`config.mk`:
```
export PLATFORM = asap7
export DESIGN_NAME = i2c_reg_ctrl
export DESIGN_NICKNAME = d
export VERILOG_FILES = /design/src/rtl/i2c_reg_ctrl.sv
export SDC_FILE = /design/constraint.sdc
export NUM_CORES = 1
export LEC_CHECK = 0
export ABC_AREA = 1
export ABC_CLOCK_PERIOD_IN_PS = 550
export BUFFER_PORTS_ARGS = -buffer_cell BUFx4_ASAP7_75t_R
export CORE_MARGIN = 3
export CORE_UTILIZATION = 58
export CORNER = TC
export CTS_BUF_LIST = BUFx8_ASAP7_75t_R BUFx16f_ASAP7_75t_R
export DETAILED_ROUTE_END_ITERATION = 7
export PLACE_DENSITY = 0.81
export SLEW_MARGIN = 20
export SYNTH_ARGS = -nofsm -noshare
export SYNTH_HDL_FRONTEND = slang
export SYNTH_SLANG_ARGS = --single-unit
```
`constraint.sdc`:
```
# times in ps, capacitances in fF
create_clock -name i_sys_clk -period 550 [get_ports i_sys_clk]
set_input_delay 165 -clock i_sys_clk [delete_from_list [all_inputs] [get_ports i_sys_clk]]
set_output_delay 165 -clock i_sys_clk [all_outputs]
set_load 2 [all_outputs]
```
`src/rtl/i2c_reg_ctrl.sv`:
```
// I2C register-file controller: pointer/write/read protocol on top of a byte-level
// I2C slave engine, plus an internal write port that loses to I2C on collisions.
module i2c_reg_ctrl #(
   parameter int unsigned NUM_REGS   = 8,
   parameter logic [7:0]  RD_OOR_VAL = 8'h00
) (
   input  logic                    i_sys_clk,
   input  logic                    i_rst,
   input  logic                    i_start,
   input  logic                    i_rw,
   input  logic                    i_stop,
   input  logic                    i_rx_valid,
   input  logic [7:0]              i_rx_data,
   input  logic                    i_rd_req,
   output logic [7:0]              o_tx_data,
   output logic                    o_tx_valid,
   input  logic                    i_int_we,
   input  logic [7:0]              i_int_addr,
   input  logic [7:0]              i_int_wdata,
   output logic                    o_int_drop,
   output logic [8*NUM_REGS-1:0]   o_regs,
   output logic [7:0]              o_pointer,
   output logic                    o_err
);

   localparam int unsigned DW       = 8;
   localparam logic [7:0]  LAST_IDX = 8'(NUM_REGS - 1);

   typedef enum logic [1:0] {
      ST_IDLE = 2'd0,
      ST_PTR  = 2'd1,
      ST_WR   = 2'd2,
      ST_RD   = 2'd3
   } state_t;

   state_t         state_q, state_d;
   logic [DW-1:0]  ptr_q, ptr_d;
   logic [DW-1:0]  regs_q [NUM_REGS];
   logic [DW-1:0]  regs_d [NUM_REGS];
   logic [DW-1:0]  tx_data_q, tx_data_d;
   logic           tx_valid_q, tx_valid_d;
   logic           int_drop_q, int_drop_d;
   logic           err_q, err_d;

   logic           ptr_load_c;
   logic           i2c_wr_c;
   logic           rd_c;
   logic           ptr_in_range_c;
   logic           int_in_range_c;
   logic           i2c_wr_ok_c;
   logic           int_hit_c;
   logic           int_wr_ok_c;
   logic [DW-1:0]  ptr_inc_c;
   logic [DW-1:0]  rd_sel_c;

   // State register
   always_ff @(posedge i_sys_clk or posedge i_rst) begin
      if (i_rst) begin
         state_q <= ST_IDLE;
      end else begin
         state_q <= state_d;
      end
   end

   // Next state: START always wins over STOP
   always_comb begin
      state_d = state_q;
      if (i_start) begin
         state_d = i_rw ? ST_RD : ST_PTR;
      end else if (i_stop) begin
         state_d = ST_IDLE;
      end else if (state_q == ST_PTR && i_rx_valid) begin
         state_d = ST_WR;
      end
   end

   // Per-state transfer actions; bus events in the same cycle take precedence
   always_comb begin
      ptr_load_c = 1'b0;
      i2c_wr_c   = 1'b0;
      rd_c       = 1'b0;
      if (!i_start && !i_stop) begin
         case (state_q)
            ST_PTR:  ptr_load_c = i_rx_valid;
            ST_WR:   i2c_wr_c   = i_rx_valid;
            ST_RD:   rd_c       = i_rd_req;
            default: ;
         endcase
      end
   end

   assign ptr_in_range_c = (ptr_q <= LAST_IDX);
   assign int_in_range_c = (i_int_addr <= LAST_IDX);
   assign i2c_wr_ok_c    = i2c_wr_c && ptr_in_range_c;
   assign int_hit_c      = i_int_we && int_in_range_c;
   assign int_wr_ok_c    = int_hit_c && !(i2c_wr_ok_c && (i_int_addr == ptr_q));
   // In-range pointers wrap at the register count, out-of-range ones modulo 256
   assign ptr_inc_c      = (ptr_q == LAST_IDX) ? 8'h00 : ptr_q + 8'h01;

   always_comb begin
      rd_sel_c = 8'h00;
      for (int i = 0; i < int'(NUM_REGS); i++) begin
         if (ptr_q == 8'(i)) rd_sel_c = regs_q[i];
      end
   end

   always_comb begin
      for (int i = 0; i < int'(NUM_REGS); i++) begin
         regs_d[i] = regs_q[i];
         if (i2c_wr_ok_c && ptr_q == 8'(i)) begin
            regs_d[i] = i_rx_data;
         end else if (int_wr_ok_c && i_int_addr == 8'(i)) begin
            regs_d[i] = i_int_wdata;
         end
      end
   end

   always_comb begin
      ptr_d      = ptr_q;
      tx_data_d  = tx_data_q;
      tx_valid_d = 1'b0;
      int_drop_d = int_hit_c && i2c_wr_ok_c && (i_int_addr == ptr_q);
      err_d      = (i2c_wr_c || rd_c) && !ptr_in_range_c;
      if (ptr_load_c) begin
         ptr_d = i_rx_data;
      end else if (i2c_wr_c || rd_c) begin
         ptr_d = ptr_inc_c;
      end
      if (rd_c) begin
         tx_valid_d = 1'b1;
         // Forward an internal write landing on the same edge as the request
         if (!ptr_in_range_c) begin
            tx_data_d = RD_OOR_VAL;
         end else if (int_wr_ok_c && i_int_addr == ptr_q) begin
            tx_data_d = i_int_wdata;
         end else begin
            tx_data_d = rd_sel_c;
         end
      end
   end

   always_ff @(posedge i_sys_clk or posedge i_rst) begin
      if (i_rst) begin
         ptr_q      <= '0;
         tx_data_q  <= '0;
         tx_valid_q <= 1'b0;
         int_drop_q <= 1'b0;
         err_q      <= 1'b0;
         for (int i = 0; i < int'(NUM_REGS); i++) regs_q[i] <= '0;
      end else begin
         ptr_q      <= ptr_d;
         tx_data_q  <= tx_data_d;
         tx_valid_q <= tx_valid_d;
         int_drop_q <= int_drop_d;
         err_q      <= err_d;
         for (int i = 0; i < int'(NUM_REGS); i++) regs_q[i] <= regs_d[i];
      end
   end

   always_comb begin
      for (int i = 0; i < int'(NUM_REGS); i++) begin
         o_regs[8*i +: 8] = regs_q[i];
      end
   end

   assign o_tx_data  = tx_data_q;
   assign o_tx_valid = tx_valid_q;
   assign o_int_drop = int_drop_q;
   assign o_err      = err_q;
   assign o_pointer  = ptr_q;

endmodule

```
# After elaboration in Yosys (flattened, before gate mapping)
# Index checks and enable logic that the tools add are counted.
[classes]
bitwise = 0
mux = 40
n_addsub = 1
n_lt_le_gt_ge = 2
n_mul = 0
n_eq_ne = 18
shift = 0
reduce_logical = 43
div = 0
[ops]
columns = ["operator", "n"]
rows = [
  ["$mux W8", 29],
  ["$eq A8 B3 Y1 const B", 8],
  ["$eq A8 B2 Y1 const B", 4],
  ["$logic_and A1 B1 Y1", 26],
  ["$reduce_bool A2 Y1", 9],
  ["$eq A8 B1 Y1 const B", 2],
  ["$le A8 B3 Y1 const B", 2],
  ["$logic_not A8 Y1", 2],
  ["$add A8 B1 Y8 const B", 1],
  ["$eq A8 B8 Y1", 1],
  ["$mux W2", 4],
  ["$mux W1", 7],
  ["$eq A2 B2 Y1 const B", 2],
  ["$logic_not A1 Y1", 4],
  ["$reduce_bool A3 Y1", 1],
  ["$eq A2 B1 Y1 const B", 1],
  ["$logic_or A1 B1 Y1", 1],
]
[word_totals]
word_cells = 118
reg_bits = 85
latch_bits = 0
mem_count = 0
rom_bits = 0
ram_bits = 0
out_inout_bits = 83

# Depth between registers and ports, before layout
[depth]
ltp_word = 11
ltp_mapped = 11

# Worst setup path before layout
# Ideal clock, no wire load.
[synth_timing]
kind = "input to register"
from = "in i_int_addr[2]"
to = "reg regs_q, in the netlist o_regs[56]"
cell_stages = 11
n_path_buf = 3
arrival_time_ps = 423.2
slack_ps = 101.6
cell_sequence = "BUFx3 -> XOR2x2 -> NAND2x1 -> NOR2x1 -> NAND2x1 -> OAI21x1 -> OA21x2 -> BUFx3 -> BUFx4f -> NAND2x1 -> OAI21x1"
[synth_between]
elab_chain_cells = 6
[synth_rtl]
columns = ["element", "line_no", "text"]
rows = [
  ["start, declared", "18", "input logic [7:0] i_int_addr,"],
  ["parallel branches: the longest is 4 deep, another holds $le A8 B3 Y1", "-", ""],
  ["$logic_and A1 B1 Y1 *", "112", "end else if (int_wr_ok_c && i_int_addr == 8'(i)) begin"],
  ["$reduce_bool A2 Y1 (no line) *", "-", ""],
  ["end, declared", "38", "logic [DW-1:0] regs_q [NUM_REGS];"],
]
# Mark *: on every way between the ends.
# A chain may end at the register's enable or synchronous reset.

# Worst setup path in the final report
[layout_timing]
from = "in i_start"
to = "reg regs_q, in the netlist o_regs[22]"
[layout_between]
elab_chain_cells = 9
[layout_rtl]
columns = ["element", "line_no", "text"]
rows = [
  ["start, declared", "9", "input logic i_start,"],
  ["$logic_not A1 Y1 *", "82", "if (!i_start && !i_stop) begin"],
  ["$logic_and A1 B1 Y1 *", "82", ""],
  ["$mux W1 *", "82", ""],
  ["$logic_and A1 B1 Y1 *", "94", "assign i2c_wr_ok_c = i2c_wr_c && ptr_in_range_c;"],
  ["$logic_and A1 B1 Y1", "96", "assign int_wr_ok_c = int_hit_c && !(i2c_wr_ok_c && (i_int_addr == ptr_q));"],
  ["$logic_not A1 Y1", "96", ""],
  ["$logic_and A1 B1 Y1", "96", ""],
  ["$logic_and A1 B1 Y1", "112", ""],
  ["$reduce_bool A2 Y1 (no line)", "-", ""],
]
# Mark *: on every way between the ends. The rest lies on a longest branch, timed or not.

==> impl_metrics.csv <==
group,metric,value,unit
global_routing,track_usage,0.0843,
place,io_buffers,114,
setup_path,worstPathCellList,"BUFx4 -> NOR2x1 -> AND2x2 -> NAND2x1 -> NOR2x2 -> NAND2x2 -> INVx5 -> AOI21x1 -> NAND2x1 -> NAND2x1",
run,maxCapViolCount,0,
floorplanning,ios,115,
setup_path,r2r_start,"o_pointer[3]",
setup_path,worst_setup_path_end_kind,"flop",
drt,wirelength,2450,um
setup_path,path_delay_family,"simple AND/OR/NAND/NOR gates",
timing,tns,0,ps
cells_and_area,nets,972,
timing,hold_viol_final,0,
drt,vias,7093,
drt,drt_iter0_markers,131,
cells_and_area,diodes,0,
setup_path,cpMostUsedCell,"NAND2x1",
setup_path,cp-start-kind,"input port",
drt,drtPass1Iterations,4,
synthesis,post-synth-top-count-cell,"NOR2x1",
synthesis,avgSynthCellArea,0.122,um2
floorplanning,coreArea,152,um2
power,ir_drop,1.85,mV
synthesis,syn-instance-count,753,
drt,wl_m4,398,um
setup_path,r2r_slack,112,ps
worst_hold_path,hold_path.class,"reg2reg",
power,powerDensity,5790,nW/um2
synthesis,ys.warnings.count,1,
clocking,post_cts_resized,0,
synthesis,synth_area_leaders,"DFFASRHQNx1 (35%), NOR2x1 (12%), NAND2x1 (10%), AO21x1 (8.6%), OAI21x1 (7.3%)",
setup_path,worstPathRequired,584,ps
place,place.gp.congestion,0.624,
timing,setup_viol,0,
floorplanning,start_util,0.605,
clocking,root_buffer,"BUFx8",
setup_path,criticalPathCategory,"in2reg",
timing,fin_ws,110,ps
global_routing,grt_max_degree,86,
synthesis,synth_top_area_share,0.350,
timing,fin_skew,3.51,ps
drt,ant_nets,0,
floorplanning,die_w,18.6,um
setup_path,cp.depth,10,
timing,fmax,2270,MHz
setup_path,path_max_fanout,17,
cells_and_area,syn_to_final_growth,19.7,%
drt,drc,0,
drt,via_per_inst,6.87,
setup_path,slowest_stage,"NAND2x2",
setup_path,cp_num_buf_inv,2,
floorplanning,dieArea,346,um2
clocking,clk_latency,55,ps
setup_path,max_stage_delay,55,ps
synthesis,synthTopCellsByCount,"NOR2x1 (131), INVx1 (116), NAND2x1 (109), AO21x1 (91), DFFASRHQNx1 (85)",
place,dp_hpwl,2000,um
timing,worst_slew_pin_slew,172,ps
place,dpl_worst_slack,55.6,ps
synthesis,ys_seq_area_frac,0.350,
setup_path,critPathLaunch,"i_start",
timing,rsz0062_at_grt,"false",
cells_and_area,layout-drive-gt1-share,0.200,
clocking,cts_buffers,9,
synthesis,syn-cell-area,92.2,um2
floorplanning,dieHeight,18.6,um
power,leakagePower,89.6,nW
clocking,postCtsSetupBuffers,0,
clocking,ctsHtreeMaxLevel,3,
timing,period_minus_slack,440,ps
clocking,cts_tree,"built",
synthesis,ys_ff_latch,85,
drt,drt-wirelength-per-cell,2.37,um
timing,post-route-period-util,0.800,
global_routing,grt_pass1_vias,6518,
drt,m2_length,739,um
setup_path,arrival,474,ps
synthesis,synthArstFlopShare,1.00,
clocking,clkTransAtPathRegs,16,ps
outcome,status,"finished, final reports clean",
global_routing,grt_pass1_wl,3650,um
global_routing,overflow,0,
setup_path,endpoint,"o_regs[22]",
timing,finalMaxSlewViolations,0,
setup_path,r2r-end,"o_regs[22]",
synthesis,synth-main-ff-cell,"DFFASRHQNx1",
clocking,cts.sinks,85,
setup_path,r2r.worst_path.cells,10,
clocking,max-clock-path-buffers,2,
cells_and_area,n_fill_cell,847,
floorplanning,num_rows,45,
drt,dr_wl_m3,1190,um
synthesis,synth_cell_types,30,
timing,slew-limit-headroom,0.462,
clocking,ctsHoldBuffers,0,
synthesis,yosys.area.top_type,"DFFASRHQNx1",
report_power, final:
group / total (mW) / leakage, nW / internal, mW / switching (mW)
sequential: 0.211 / 14.1 / 0.182 / 0.0289
combinational: 0.302 / 73.0 / 0.128 / 0.174
clock: 0.125 / 2.57 / 0.0635 / 0.0617
total: 0.638 / 89.6 / 0.374 / 0.264
worst min-delay path: stages, from the launching register on:
cell and delay (ps):
DFFASRHQNx1 53, INVx1 11, NAND2x1 14, OAI21x1 8
layout by cell type, fill, tap and decap left out:
master	synthesis	final
BUFx6f	0	1
AO22x1	2	2
NAND3x2	1	1
BUFx4	0	114
TIEHIx1	1	85
NAND3x1	19	19
INVx5	1	1
XOR2x2	13	13
INVx1	116	117
AOI22x1	1	1
AO221x1	5	5
BUFx3	13	5
INVx3	0	1
AOI21x1	11	11
NAND2x1	109	109
AND3x1	5	5
AND4x1	3	3
OR3x1	14	14
OAI21x1	58	58
NAND2x2	7	7
NOR2x1	131	131
DFFASRHQNx1	85	85
INVx4	1	1
INVx2	3	5
OR4x1	2	2
NOR2x2	3	3
AO21x1	91	91
OA21x2	4	4
NOR3x1	10	10
AND2x2	23	23
BUFx8	0	10
OAI22x1	6	6
metrics by stage:
| step | std cells | area (um2) | hold slack, ps | util | total power, mW |
|---|---|---|---|---|---|
| finish | 1033 | 110 | 72.6 | 0.725 | 0.638 |
| global route | 1033 | 110 | 75.7 | 0.725 | 0.661 |
| CTS | 1033 | 110 | 72.7 | 0.725 | 0.641 |
| detailed placement | 1019 | 108 | 72.4 | 0.712 | 0.518 |
| global placement | 1019 | 108 | 72.0 | 0.712 | 0.514 |
| floorplan | 837 | 95.8 | 74.2 | - | 0.427 |
cell type report:
type                       count  area (um2)  area share
clock inverter                 4       0.219     0.00198
timing repair buffer         120        12.2       0.111
tap                           90        2.62      0.0238
clock buffer                  10        1.75      0.0159
inverter                     121        5.45      0.0494
tie                           85        3.72      0.0337
sequential                    85        32.2       0.292
multi-input combinational    518        52.1       0.472
sequential cells by signal, indices dropped and copies added (netlist names):
| signal | cells |
|---|---|
| state_q | 2 |
| o_err | 1 |
| o_tx_valid | 1 |
| o_tx_data | 8 |
| o_pointer | 8 |
| o_regs | 64 |
| o_int_drop | 1 |
worst min path at each step:
stage	start	end	depth (start not counted)
final	o_tx_data[0]	o_tx_data[0]	3
after global routing	o_tx_data[0]	o_tx_data[0]	3
after CTS	o_tx_data[1]	o_tx_data[1]	3
after detailed placement	o_tx_data[1]	o_tx_data[1]	3
after global placement	o_tx_data[0]	o_tx_data[0]	3
after floorplan	state_q[1]	state_q[0]	2
routing by layer:
layer,global-route usage,up-vias,share of wire
M5,0.0280,4,0.048
M2,0.166,3793,0.30
M1,-,2654,-
M3,0.172,555,0.49
M4,0.0453,87,0.16
M6,0,0,0.0016
M7,0,-,0
cells by family (layout without fill, tap and decap cells):
| logic type | Yosys count | after routing | share of synthesized area |
|---|---|---|---|
| other cells | 1 | 85 | 0.000475 |
| simple gates | 327 | 327 | 0.343 |
| buf+inv | 149 | 255 | 0.0846 |
| compound gates | 178 | 178 | 0.200 |
| xor+xnor | 13 | 13 | 0.0226 |
| flops | 85 | 85 | 0.350 |
(Power assumes the default switching activity.)
